File: src/rtl/btb_update_ctrl_if.sv
// btb_update_ctrl_if: bundles the execute-side branch handshake, the BTB
// write port, the fetch redirect and the status outputs of btb_update_ctrl.
//   slave  : the controller side (consumes branches, drives the BTB write port)
//   master : the environment side (execute stage, BTB, fetch)
//   ex_*        branch resolved by execute, accepted on ex_valid & ex_ready
//   wr_*        BTB write port, a write is consumed on wr_en & wr_ready
//   redirect*   one-cycle fetch redirect pulse and its target
//   init_busy   BTB clear walk in progress
//   fifo_count  pending updates held in the controller
interface btb_update_ctrl_if #(
  parameter int DEPTH = 4
);
  logic                   ex_valid;
  logic [31:0]            ex_pc;
  logic [31:0]            ex_target;
  logic                   ex_taken;
  logic                   ex_pred_hit;
  logic [31:0]            ex_pred_target;
  logic                   ex_ready;
  logic                   wr_en;
  logic [3:0]             wr_index;
  logic                   wr_busy;
  logic [25:0]            wr_tag;
  logic [31:0]            wr_target;
  logic                   wr_ready;
  logic                   redirect;
  logic [31:0]            redirect_pc;
  logic                   init_busy;
  logic [$clog2(DEPTH):0] fifo_count;

  modport slave (
    input  ex_valid, ex_pc, ex_target, ex_taken, ex_pred_hit, ex_pred_target,
    input  wr_ready,
    output ex_ready,
    output wr_en, wr_index, wr_busy, wr_tag, wr_target,
    output redirect, redirect_pc, init_busy, fifo_count
  );

  modport master (
    output ex_valid, ex_pc, ex_target, ex_taken, ex_pred_hit, ex_pred_target,
    output wr_ready,
    input  ex_ready,
    input  wr_en, wr_index, wr_busy, wr_tag, wr_target,
    input  redirect, redirect_pc, init_busy, fifo_count
  );
endinterface

File: src/rtl/btb_update_ctrl.sv
// btb_update_ctrl: clears the BTB after reset, then turns resolved branches
// into BTB allocate/invalidate writes through a small FIFO and raises a fetch
// redirect for every mispredicted branch.
// Ports:
//   clk    single clock, rising edge
//   reset  synchronous, active high
//   bus    btb_update_ctrl_if.slave (branch input, BTB write port, redirect,
//          init_busy, fifo_count)
//
// state | meaning
// ------+-------------------------------------------------------------
// INIT  | walk init_ptr over all BTB lines writing busy=0, no branches taken
// RUN   | accept branches, drain update FIFO into the BTB write port
module btb_update_ctrl #(
  parameter int DEPTH   = 4,
  parameter int ENTRIES = 16
) (
  input logic              clk,
  input logic              reset,
  btb_update_ctrl_if.slave bus
);
  localparam int          PW       = $clog2(DEPTH);
  localparam logic [3:0]  LAST_IDX = 4'(ENTRIES - 1);
  localparam logic [PW:0] FULL     = (PW+1)'(DEPTH);

  typedef enum logic {INIT = 1'b0, RUN = 1'b1} state_t;

  typedef struct packed {
    logic        busy;
    logic [3:0]  index;
    logic [25:0] tag;
    logic [31:0] target;
  } upd_t;

  state_t        state_q, state_d;
  logic [3:0]    init_ptr_q, init_ptr_d;
  upd_t          mem [DEPTH];
  logic [PW-1:0] rd_ptr_q, wr_ptr_q;
  logic [PW:0]   count_q, count_d;
  logic          redirect_q;
  logic [31:0]   redirect_pc_q;

  logic accept, mispredict, do_alloc, do_inval, push, pop;
  upd_t push_entry, head;

  assign head = mem[rd_ptr_q];

  always_comb begin
    state_d       = state_q;
    init_ptr_d    = init_ptr_q;
    bus.ex_ready  = 1'b0;
    bus.init_busy = 1'b0;
    bus.wr_en     = 1'b0;
    bus.wr_index  = '0;
    bus.wr_busy   = 1'b0;
    bus.wr_tag    = '0;
    bus.wr_target = '0;
    case (state_q)
      INIT: begin
        bus.init_busy = 1'b1;
        bus.wr_en     = 1'b1;
        bus.wr_index  = init_ptr_q;
        if (bus.wr_ready) begin
          if (init_ptr_q == LAST_IDX) begin
            state_d    = RUN;
            init_ptr_d = '0;
          end else begin
            init_ptr_d = init_ptr_q + 4'd1;
          end
        end
      end
      RUN: begin
        // Readiness looks at the registered count only, so a full FIFO
        // stays closed even in a cycle where the head is being consumed.
        bus.ex_ready  = (count_q < FULL);
        bus.wr_en     = (count_q != '0);
        bus.wr_index  = head.index;
        bus.wr_busy   = head.busy;
        bus.wr_tag    = head.tag;
        bus.wr_target = head.target;
      end
    endcase
  end

  always_comb begin
    accept     = bus.ex_valid && bus.ex_ready;
    mispredict = (bus.ex_taken != bus.ex_pred_hit) ||
                 (bus.ex_taken && bus.ex_pred_hit && (bus.ex_pred_target != bus.ex_target));
    do_alloc   = accept && bus.ex_taken && mispredict;
    do_inval   = accept && !bus.ex_taken && bus.ex_pred_hit;
    push       = do_alloc || do_inval;
    pop        = (state_q == RUN) && bus.wr_en && bus.wr_ready;

    push_entry       = '0;
    push_entry.index = bus.ex_pc[5:2];
    if (do_alloc) begin
      push_entry.busy   = 1'b1;
      push_entry.tag    = bus.ex_pc[31:6];
      push_entry.target = bus.ex_target;
    end

    count_d = count_q;
    case ({push, pop})
      2'b10:   count_d = count_q + (PW+1)'(1);
      2'b01:   count_d = count_q - (PW+1)'(1);
      default: count_d = count_q;
    endcase
  end

  always_ff @(posedge clk) begin
    if (reset) begin
      state_q       <= INIT;
      init_ptr_q    <= '0;
      rd_ptr_q      <= '0;
      wr_ptr_q      <= '0;
      count_q       <= '0;
      redirect_q    <= 1'b0;
      redirect_pc_q <= '0;
    end else begin
      state_q    <= state_d;
      init_ptr_q <= init_ptr_d;
      count_q    <= count_d;
      if (push) begin
        mem[wr_ptr_q] <= push_entry;
        wr_ptr_q      <= wr_ptr_q + PW'(1);
      end
      if (pop) begin
        rd_ptr_q <= rd_ptr_q + PW'(1);
      end
      redirect_q <= accept && mispredict;
      if (accept && mispredict) begin
        redirect_pc_q <= bus.ex_taken ? bus.ex_target : bus.ex_pc + 32'd4;
      end
    end
  end

  assign bus.redirect    = redirect_q;
  assign bus.redirect_pc = redirect_pc_q;
  assign bus.fifo_count  = count_q;
endmodule

File: src/flat_wrapper.sv
// flat-port wrapper written by rule: the top's interface ports become plain ports
module btb_update_ctrl_flat 
#(
  parameter int DEPTH   = 4,
  parameter int ENTRIES = 16
)
  (clk, reset, bus_ex_valid, bus_ex_pc, bus_ex_target, bus_ex_taken, bus_ex_pred_hit, bus_ex_pred_target, bus_wr_ready, bus_ex_ready, bus_wr_en, bus_wr_index, bus_wr_busy, bus_wr_tag, bus_wr_target, bus_redirect, bus_redirect_pc, bus_init_busy, bus_fifo_count);
  btb_update_ctrl_if #(.DEPTH(DEPTH)) bus_i ();
  input logic clk;
  input logic reset;
  input wire logic [$bits(bus_i.ex_valid)-1:0] bus_ex_valid;
  input wire logic [$bits(bus_i.ex_pc)-1:0] bus_ex_pc;
  input wire logic [$bits(bus_i.ex_target)-1:0] bus_ex_target;
  input wire logic [$bits(bus_i.ex_taken)-1:0] bus_ex_taken;
  input wire logic [$bits(bus_i.ex_pred_hit)-1:0] bus_ex_pred_hit;
  input wire logic [$bits(bus_i.ex_pred_target)-1:0] bus_ex_pred_target;
  input wire logic [$bits(bus_i.wr_ready)-1:0] bus_wr_ready;
  output wire logic [$bits(bus_i.ex_ready)-1:0] bus_ex_ready;
  output wire logic [$bits(bus_i.wr_en)-1:0] bus_wr_en;
  output wire logic [$bits(bus_i.wr_index)-1:0] bus_wr_index;
  output wire logic [$bits(bus_i.wr_busy)-1:0] bus_wr_busy;
  output wire logic [$bits(bus_i.wr_tag)-1:0] bus_wr_tag;
  output wire logic [$bits(bus_i.wr_target)-1:0] bus_wr_target;
  output wire logic [$bits(bus_i.redirect)-1:0] bus_redirect;
  output wire logic [$bits(bus_i.redirect_pc)-1:0] bus_redirect_pc;
  output wire logic [$bits(bus_i.init_busy)-1:0] bus_init_busy;
  output wire logic [$bits(bus_i.fifo_count)-1:0] bus_fifo_count;
  assign bus_i.ex_valid = bus_ex_valid;
  assign bus_i.ex_pc = bus_ex_pc;
  assign bus_i.ex_target = bus_ex_target;
  assign bus_i.ex_taken = bus_ex_taken;
  assign bus_i.ex_pred_hit = bus_ex_pred_hit;
  assign bus_i.ex_pred_target = bus_ex_pred_target;
  assign bus_i.wr_ready = bus_wr_ready;
  assign bus_ex_ready = bus_i.ex_ready;
  assign bus_wr_en = bus_i.wr_en;
  assign bus_wr_index = bus_i.wr_index;
  assign bus_wr_busy = bus_i.wr_busy;
  assign bus_wr_tag = bus_i.wr_tag;
  assign bus_wr_target = bus_i.wr_target;
  assign bus_redirect = bus_i.redirect;
  assign bus_redirect_pc = bus_i.redirect_pc;
  assign bus_init_busy = bus_i.init_busy;
  assign bus_fifo_count = bus_i.fifo_count;
  btb_update_ctrl #(.DEPTH(DEPTH), .ENTRIES(ENTRIES)) u_core (.clk(clk), .reset(reset), .bus(bus_i));
endmodule
File: config.mk
export PLATFORM = asap7
export DESIGN_NAME = btb_update_ctrl_flat
export DESIGN_NICKNAME = d
export VERILOG_FILES = /design/src/rtl/btb_update_ctrl_if.sv /design/src/rtl/btb_update_ctrl.sv /design/src/flat_wrapper.sv
export SDC_FILE = /design/constraint.sdc
export NUM_CORES = 1
export LEC_CHECK = 0
export BUFFER_PORTS_ARGS = -buffer_cell BUFx2_ASAP7_75t_R
export CELL_PAD_IN_SITES_DETAIL_PLACEMENT = 1
export CELL_PAD_IN_SITES_GLOBAL_PLACEMENT = 2
export CORE_UTILIZATION = 39
export CORNER = TC
export CTS_BUF_LIST = BUFx4_ASAP7_75t_R
export CTS_CLUSTER_SIZE = 10
export DETAILED_ROUTE_END_ITERATION = 6
export GPL_TIMING_DRIVEN = 0
export HOLD_SLACK_MARGIN = 2.0
export PLACE_DENSITY = 0.85
export SLEW_MARGIN = 0
export SYNTH_ARGS = -nofsm -noshare
export SYNTH_HDL_FRONTEND = slang
export SYNTH_SLANG_ARGS = --single-unit
File: constraint.sdc
# times in ps, capacitances in fF
create_clock -name clk -period 370 [get_ports clk]
set_input_delay 18.5 -clock clk [delete_from_list [all_inputs] [get_ports clk]]
set_output_delay 18.5 -clock clk [all_outputs]
set_load 1 [all_outputs]
==> impl_metrics.tcl, run 1 <==
set metrics [dict create \
    dpl.cell_count 2196 \
    syn_to_final_growth_pct 19.56 \
    grt_max_degree 14 \
    gr-total-overflow 0 \
    worstSetupEndpointType "flip-flop" \
    cts_sinks 299 \
    place.gp.congestion 0.5804 \
    drt_first_pass_iters 4 \
    finalCritPeriodShare_pct 97.66 \
    tns_ps 0 \
    path_class "reg -> reg" \
    grt_pass1_wl_mm 10.44 \
    final.fill_count 3961 \
    p_int_mw 1.457 \
    ys_ff_latch 299 \
    core_region_area_sq_um 578.7 \
    yosys-top-cells-count "DFFHQNx1 (299), NAND2x1 (212), AO21x1 (202), NOR2x1 (188), INVx1 (183)" \
    die-area_sq_um 682.4 \
    synth.distinct_cells 38 \
    status "finished, final reports clean" \
    ir_drop_mv 1.977 \
    design_area_sq_um 271.3 \
    setup_viol 0 \
    grtUsageTotal_pct 12.73 \
    power-per-cell-area_mw_per_mm2 7047 \
    yosysMostFrequentCell "DFFHQNx1" \
    die_width_um 26.12 \
    finish.utilization_pct 46.88 \
    required_ps 458 \
    synth_top_cell_by_area "DFFHQNx1" \
    layout.nets 2376 \
    port_buffers 199 \
    postSynth.asyncResetShare_pct 0 \
    power_frac_clock_pct 38.1 \
    htree_levels 2 \
    finalMaxSlewViolations 0 \
    vias_per_cell 7.537 \
    dp_hpwl_mm 5.178 \
    yosysWarnings 1 \
    synth_area_leaders "DFFHQNx1 (38%), NAND2x1 (8.2%), AO21x1 (7.8%)" \
    syn-num-nets 1921 \
    cts_root_buffer "BUFx4" \
    worstSetupStartpointType "flip-flop" \
    diodes 0 \
    syn_area_sq_um 226.9 \
    grt_pass1_vias 17344 \
    power_mw 1.912 \
    die_h_um 26.12 \
    wl_per_cell_um 2.959 \
    worst_slew_pin_slew_ps 73.66 \
    drtAntennaViolNets 0 \
    hold_viol 0 \
    start_util_pct 39.21 \
    synth_seq_area_share_pct 38.42 \
    cp_max_fo 10 \
    drive_above_1_share_pct 47.18 \
    postCtsSetupBuffers 0 \
    swShare_pct 23.78 \
    num_io_pins 204 \
    fin_skew_ps 7.890 \
    path_clk_slew_ps 18 \
    p_comb_share_pct 9.8 \
    worstPathArrival_ps 449 \
    rows 89 \
    drt_iter0_drc 333 \
    fin_crit_ps 361.3 \
    synthCells 1819 \
    fmax_ghz 2.768 \
    syn_avg_cell_area_sq_um 0.1248 \
    switchingPower_mw 0.4547 \
    slew-limit-headroom_pct 76.98 \
    power_frac_seq_pct 52.1 \
    wl_mm 7.351 \
    clk_path_buf_depth 3 \
    fin_cells 2484 \
    drc_errors 0 \
    cap_violations 0 \
    yosys.area.top_type_share_pct 38.42 \
    place_area_sq_um 246.6 \
    clk_latency_ps 103 \
    cts_tree "done" \
    dr_total_vias 18722 \
    synthFlopType "DFFHQNx1" \
    leakagePower_nw 287.7 \
    rsz0062_at_grt "false" \
    cts_buffers 54 \
    min_path_type "in -> reg" \
]
[power groups by stage]
stage / logic [mW] / clock network (mW) / registers [mW]
after floorplan: 0.102 / 0 / 1.03
after global placement: 0.150 / 0 / 1.03
after detailed placement: 0.151 / 0 / 1.03
after CTS: 0.183 / 0.731 / 0.997
after global routing: 0.194 / 0.767 / 0.997
final: 0.187 / 0.728 / 0.997
[worst paths after layout]
kind | slack [ps] | to | cells past startpoint | start
setup / recovery | 9 | u_core.mem[0][9] | 9 | u_core.state_q
hold / removal | 10 | u_core.mem[2][44] | 5 | bus_ex_pc[18]
setup reg to reg | 9 | u_core.mem[0][9] | 9 | u_core.state_q
hold reg to reg | 52 | u_core.mem[3][59] | 1 | u_core.mem[3][59]
[per-layer routing]
metal | wire [um] | track usage [%] | vias up
M7 | 0 | 0 | -
M2 | 2846 | 29.71 | 10423
M5 | 185 | 2.292 | 0
M1 | - | - | 6940
M4 | 775 | 3.508 | 190
M6 | 0 | 0 | 0
M3 | 3543 | 26.25 | 1169
[area by class of cell]
| cell class | instances | area [sq um] | area share [%] |
|---|---|---|---|
| multi-input cells | 1199 | 119.9 | 44.19 |
| repair buffers | 399 | 29.09 | 10.72 |
| plain buffers | 138 | 13.46 | 4.960 |
| inverters | 183 | 8.077 | 2.977 |
| well taps | 178 | 5.190 | 1.913 |
| clock buffers | 75 | 7.655 | 2.821 |
| flip-flops and latches | 299 | 87.19 | 32.14 |
| clock inverters | 13 | 0.7582 | 0.2794 |
[timing repair]
item,4_1_cts,5_1_grt
pin swaps,2,0
resized for setup,43,32
hold buffers,185,15
hold endpoints to repair,289,38
setup endpoints to repair,253,182
[per-stage QoR]
stage	hold slack (ps)	setup slack [ps]
6_report	9.869	8.671
5_1_grt	2.166	0.01404
4_1_cts	2.209	-0.3350
3_5_place_dp	51.83	-56.09
3_3_place_gp	51.28	-57.31
2_1_floorplan	25.68	24.08
[kinds of logic (layout without fill, tap and decap cells)]
logic type / Yosys count / in the layout / share of synthesized area, %
xor gates and xnor gates: 67 / 67 / 4.741
and+or+nand+nor: 583 / 583 / 22.91
AOI/OAI and AO/OA: 549 / 549 / 25.18
DFF: 299 / 299 / 38.42
buffers and inverters: 321 / 808 / 8.744
[critical path, stage by stage (launching register included)]
cell and delay, ps:
DFFHQNx1 58, BUFx6f 28, INVx2 15, AND3x1 32, OAI21x1 23, OR5x1 52
BUFx2 39, BUFx2 51, NAND2x1 20, OA21x2 23
[flip-flops by register name, indices dropped and copies added (netlist names), named ones only]
| register | flops |
|---|---|
| u_core.rd_ptr_q | 2 |
| u_core.init_ptr_q | 4 |
| u_core.wr_ptr_q | 2 |
| u_core.state_q | 1 |
| u_core.bus.redirect | 1 |
| u_core.bus.fifo_count | 3 |
| u_core.mem | 252 |
| u_core.bus.redirect_pc | 32 |
[layout by cell type (no fill, tap or decap), types with 2 or more instances in the layout]
| cell type | n |
|---|---|
| NOR2x1 | 188 |
| BUFx4f | 11 |
| OAI21x1 | 8 |
| XNOR2x2 | 35 |
| INVx2 | 14 |
| NOR3x1 | 2 |
| DFFHQNx1 | 299 |
| AND4x1 | 17 |
| AO21x1 | 202 |
| AND5x1 | 2 |
| AO221x1 | 9 |
| AOI22x1 | 3 |
| INVx1 | 181 |
| NAND2x1 | 212 |
| AO22x1 | 3 |
| OR5x1 | 2 |
| OR4x1 | 10 |
| BUFx12f | 3 |
| BUFx2 | 448 |
| AOI21x1 | 11 |
| BUFx3 | 53 |
| OA21x2 | 139 |
| OAI22x1 | 5 |
| AND3x1 | 40 |
| AND2x2 | 92 |
| BUFx6f | 21 |
| OA211x2 | 147 |
| BUFx4 | 75 |
| AO21x2 | 10 |
| AOI211x1 | 9 |
| XOR2x2 | 31 |
| OR3x1 | 12 |
| OR2x2 | 3 |
Power figures use the tool's default switching activity.
==> run 2, diff against run 1 <==
Settings changed: ABC_AREA set to 1, PLACE_DENSITY 0.85 to not set, PLACE_DENSITY_LB_ADDON set to 0.1.
==> impl_metrics.tcl, run 2 <==
set metrics [dict create \
    fin_skew_ps 8.896 \
    num_io_pins 204 \
    grt_pass1_vias 20445 \
    cp_max_fo 7 \
    start_util_pct 39.49 \
    synth_seq_area_share_pct 33.27 \
    yosys.area.top_type_share_pct 33.27 \
    slew-limit-headroom_pct 62.80 \
    status "finished with violations" \
    dp_hpwl_mm 6.217 \
    layout_common_cells "NAND2x1 (551), BUFx2 (470), INVx1 (317), DFFHQNx1 (299), AO21x1 (285)" \
    cap_violations 0 \
    rsz0062_at_grt "true" \
    syn_avg_cell_area_sq_um 0.1149 \
    synth_comb_area_leader "simple AND/OR/NAND/NOR gates" \
    postSynth.asyncResetShare_pct 0 \
    worstSetupEndpointType "flip-flop" \
    min_path_type "in -> reg" \
    grt_max_degree 14 \
    die_width_um 27.92 \
    violations "setup timing" \
    vias_per_cell 6.984 \
    synth_xor_area_share_pct 3.734 \
    diodes 0 \
    die_h_um 27.92 \
    setup_viol 14 \
    synth_area_leaders "DFFHQNx1 (33%), NAND2x1 (19%), OAI21x1 (12%)" \
    syn-num-nets 2383 \
    ys_ff_latch 299 \
    yosys.area_share.simple_pct 26.62 \
    power_frac_seq_pct 49.9 \
    drt_iter0_drc 181 \
    drc_errors 0 \
    synth_compound_area_share_pct 26.30 \
    dp_slack_ps -63.45 \
    fmax_ghz 2.687 \
    required_ps 458 \
    dr_total_vias 21287 \
    die-area_sq_um 779.5 \
    swShare_pct 23.88 \
    worst_slew_pin_slew_ps 119.0 \
    core_region_area_sq_um 663.5 \
    finish.utilization_pct 47.62 \
    grt_pass1_wl_mm 12.32 \
    htree_levels 2 \
    drtAntennaViolNets 0 \
    hold_viol 0 \
    power-per-cell-area_mw_per_mm2 6066 \
    layout.nets 2869 \
    p_comb_share_pct 8.1 \
    path_clk_slew_ps 19 \
    yosysWarnings 1 \
    synthFlopType "DFFHQNx1" \
    syn_area_sq_um 262.0 \
    syn_to_final_growth_pct 20.57 \
    cts_buffers 56 \
    finalCritPeriodShare_pct 100.6 \
    switchingPower_mw 0.4576 \
    drt_first_pass_iters 4 \
    clk_path_buf_depth 3 \
    fin_crit_ps 372.2 \
    port_buffers 198 \
    path_class "reg -> reg" \
    synth_top_cell_by_area "DFFHQNx1" \
    power_frac_clock_pct 42.0 \
    drive_above_1_share_pct 30.07 \
    top_register "u_core.mem" \
    cts_sinks 299 \
    setup_ws_ps -2.160 \
    synthAdderAreaFrac_pct 0 \
    gr-total-overflow 0 \
    p_int_mw 1.458 \
    leakagePower_nw 311.0 \
    cts_tree "done" \
    place.gp.congestion 0.5962 \
    largest_reg_flops 252 \
    finalMaxSlewViolations 0 \
    worstPathArrival_ps 461 \
    layout_commonest_cell "NAND2x1" \
    synthCells 2281 \
    yosys-top-cells-count "NAND2x1 (560), INVx1 (320), DFFHQNx1 (299), AO21x1 (287), OAI21x1 (270)" \
    wl_per_cell_um 2.822 \
    wl_mm 8.602 \
    ir_drop_mv 2.121 \
    synth.distinct_cells 26 \
    clk_latency_ps 106 \
    grtUsageTotal_pct 13.18 \
    yosysMostFrequentCell "NAND2x1" \
    rows 95 \
    final.fill_count 4902 \
    worstSetupStartpointType "flip-flop" \
    cts_root_buffer "BUFx4" \
]
run 2: changes by cell type after synthesis, sizes merged, moves of 52 or more:
cell,before,now
AOI21,11,98
INV,183,321
NAND2,212,560
OA21,139,7
OAI21,8,270
AND2,93,41
NOR2,188,80
OA211,147,0
AO21,212,287
run 2: worst max-delay path: stages, from the launching register on:
cell	delay, ps
DFFHQNx1	54
BUFx3	28
INVx4	9
AND3x4	27
INVx2	7
AO21x1	27
AOI21x1	36
NAND2x2	24
BUFx6f	29
NOR2x2	22
BUFx6f	32
BUFx12f	22
NAND2x1	11
NAND2x1	11
run 2: stage by stage:
step	power, mW	hold slack (ps)	cells	setup TNS, ps	instance area [sq um]
2_1_floorplan	1.060	27.35	2281	0	262.0
3_3_place_gp	1.105	50.57	2717	-10659	283.4
3_5_place_dp	1.106	51.39	2717	-11802	283.4
4_1_cts	1.920	2.109	3034	0	311.3
5_1_grt	1.968	2.971	3048	-299.2	315.9
6_report	1.916	9.344	3048	-12.21	315.9
run 2: final timing paths:
check / startpoint / to / slack [ps] / depth (start not counted)
max: u_core.state_q / u_core.mem[2][44] / -2 / 13
min: bus_ex_target[14] / u_core.mem[0][14] / 9 / 6
max reg2reg: u_core.state_q / u_core.mem[2][44] / -2 / 13
min reg2reg: u_core.mem[3][58] / u_core.mem[3][58] / 51 / 1
run 2: routing by layer:
metal | global-route usage, % | routed length [um]
M4 | 3.814 | 752
M2 | 30.57 | 3411
M7 | 0 | 0
M5 | 2.346 | 243
M6 | 0 | 1
M3 | 27.22 | 4194
run 2: logic make-up (layout without fill, tap and decap cells):
kind of cell,after synthesis,count (layout)
xor gates and xnor gates,61,61
DFF,299,299
and+or+nand+nor,778,778
AOI/OAI and AO/OA,663,663
buffers and inverters,480,1009
run 2: layout make-up:
| class | instances | area (sq um) | share of cell area [%] |
|---|---|---|---|
| multi-input cells | 1502 | 150.1 | 47.50 |
| plain buffers | 159 | 15.44 | 4.887 |
| inverters | 321 | 14.30 | 4.527 |
| clock buffers | 87 | 8.879 | 2.811 |
| well taps | 238 | 6.940 | 2.197 |
| flip-flops and latches | 299 | 87.19 | 27.60 |
| repair buffers | 428 | 32.28 | 10.22 |
| clock inverters | 14 | 0.8165 | 0.2584 |
run 2: repair_timing:
action / in CTS / in global routing
setup buffers: 16 / 4
setup endpoints to repair: 345 / 333
cloned: 0 / 2
hold buffers: 200 / 8
pin swaps: 1 / 9
resized for setup: 77 / 109
hold endpoints to repair: 286 / 25
run 2: power by group through the flow:
stage | clock [mW] | sequential (mW) | combinational [mW]
2_1_floorplan | 0 | 0.992 | 0.0682
3_3_place_gp | 0 | 0.992 | 0.113
3_5_place_dp | 0 | 0.992 | 0.113
4_1_cts | 0.813 | 0.957 | 0.150
5_1_grt | 0.854 | 0.955 | 0.160
6_report | 0.805 | 0.957 | 0.155
==> run 3, diff against run 2 <==
Settings changed: ABC_AREA 1 to not set.
==> impl_metrics.tcl, run 3 (synthesis results as in run 1) <==
set metrics [dict create \
    num_io_pins 204 \
    dpl.cell_count 2196 \
    required_ps 352 \
    grt_pass1_wl_mm 10.57 \
    largest_reg_flops 252 \
    finalMaxSlewViolations 0 \
    fin_cells 2510 \
    cts_sinks 299 \
    clk_latency_ps 105 \
    wl_m3_mm 3.598 \
    power_frac_clock_pct 40.0 \
    leakagePower_nw 293.0 \
    critPathTopFamily "buffers and inverters" \
    start_util_pct 39.21 \
    die-area_sq_um 682.4 \
    swShare_pct 23.73 \
    wl_mm 7.436 \
    min_from "bus_ex_pc[9]" \
    cp_common_cell "BUFx6f" \
    reg2reg_to "u_core.mem[3][61]" \
    p_comb_share_pct 9.5 \
    cp_slowest_cell "DFFHQNx1" \
    m2_length_mm 2.972 \
    dp_slack_ps -40.28 \
    switchingPower_mw 0.4683 \
    drtAntennaViolNets 0 \
    power_mw 1.973 \
    slew-limit-headroom_pct 74.41 \
    port_buffers 199 \
    diodes 0 \
    grt_max_degree 15 \
    power-per-cell-area_mw_per_mm2 7196 \
    clk_path_buf_depth 3 \
    die_width_um 26.12 \
    vias_per_cell 7.430 \
    setup_viol 0 \
    htree_levels 2 \
    power_frac_seq_pct 50.5 \
    dp_hpwl_mm 5.164 \
    layout_common_cells "BUFx2 (457), DFFHQNx1 (299), NAND2x1 (212), AO21x1 (202), NOR2x1 (188)" \
    fmax_ghz 2.775 \
    rr_worst_depth 12 \
    status "finished, final reports clean" \
    grt_pass1_vias 17442 \
    core_region_area_sq_um 578.7 \
    drive_above_1_share_pct 47.81 \
    path_class "reg -> out" \
    worstSetupStartpointType "flip-flop" \
    place.gp.congestion 0.5791 \
    fin_crit_ps 360.3 \
    grtUsageTotal_pct 12.91 \
    gr-total-overflow 0 \
    layout.nets 2394 \
    drc_errors 0 \
    ir_drop_mv 1.755 \
    rr_startpoint "u_core.state_q" \
    rsz0062_at_grt "true" \
    cp_max_fo 10 \
    p_int_mw 1.504 \
    worst_slew_pin_slew_ps 81.88 \
    hold_viol 0 \
    path_depth 7 \
    finalCritPeriodShare_pct 97.38 \
    crit_chain "BUFx6f, BUFx12f, BUFx6f, NAND2x1, OA211x2, OA21x2, BUFx2" \
    layout_commonest_cell "BUFx2" \
    drt_first_pass_iters 4 \
    reg2reg_slack_ps 10 \
    max_stage_delay_ps 55 \
    fin_skew_ps 5.975 \
    wl_per_cell_um 2.963 \
    rows 89 \
    path_clk_slew_ps 19 \
    setup_ws_ps 9.678 \
    wl_m4_um 646 \
    cts_buffers 55 \
    top_register "u_core.mem" \
    crit_path_end "bus_wr_target[0]" \
    worstPathArrival_ps 342 \
    drt_iter0_drc 307 \
    cts_root_buffer "BUFx4" \
    syn_to_final_growth_pct 20.82 \
    cts_tree "done" \
    finish.utilization_pct 47.38 \
    dr_total_vias 18649 \
    cap_violations 0 \
    die_h_um 26.12 \
    min_path_type "in -> reg" \
    crit_buf_inv 4 \
    worstSetupEndpointType "output port" \
]
run 3: changes by cell type in the layout (fill, tap and decap cells not counted), sizes merged, moves of 35 or more:
cell / change
AND2: +52
NOR2: +108
OA211: +147
OA21: +132
BUF: -35
INV: -140
NAND2: -348
AOI21: -87
AO21: -75
OAI21: -262
run 3: worst min-delay path by stage:
stage                            endpoint  slack (ps)  cells past startpoint
2_1_floorplan           u_core.mem[3][60]          26                      2
5_1_grt                 u_core.mem[1][35]           3                      5
3_5_place_dp    u_core.bus.redirect_pc[9]          51                      2
4_1_cts                 u_core.mem[3][48]           2                      5
6_report                u_core.mem[1][35]          10                      5
3_3_place_gp   u_core.bus.redirect_pc[12]          51                      2
run 3: what timing repair did:
action,4_1_cts,5_1_grt
endpoints found under the hold margin,291,19
cloned,0,0
hold buffers,205,9
pin swaps,0,2
setup buffers,0,3
resized for setup,51,48
endpoints found under the setup margin,298,249
run 3: worst min-delay path, delay by kind of cell:
kind | cells | cell delay, ps
buf+inv | 3 | 63
simple gates | 1 | 24
compound gates | 1 | 22
run 3: cell type report:
class                   count  area [sq um]
clock inverters            12        0.7290
inverters                 183         8.063
fillers                  4082         304.5
plain buffers             138         14.06
well taps                 178         5.190
clock buffers              85         8.675
multi-input cells        1199         119.9
flip-flops and latches    299         87.19
repair buffers            416         30.37
run 3: power groups by stage:
stage	Combinational [mW]	Clock (mW)	Sequential [mW]
floorplan	0.102	0	1.03
global placement	0.150	0	1.03
detailed placement	0.151	0	1.03
CTS	0.184	0.795	0.997
global route	0.194	0.833	0.996
finish	0.188	0.789	0.997
run 3: metrics by stage:
stage               TNS (ps)  hold slack (ps)  instance area [sq um]
floorplan                  0            25.68                  226.9
global placement       -2957            50.88                  246.6
detailed placement     -3249            51.12                  246.6
CTS                   -26.25            2.057                  272.0
global route          -92.35            3.174                  274.2
finish                     0            9.512                  274.2
run 3: metal layers:
layer / part of all wire, % / vias to the layer above / track usage [%]
M7: 0 / - / 0
M5: 2.9 / 0 / 2.630
M3: 48 / 936 / 26.64
M1: - / 6985 / -
M6: 0 / 0 / 0
M4: 8.7 / 218 / 3.473
M2: 40 / 10510 / 29.93
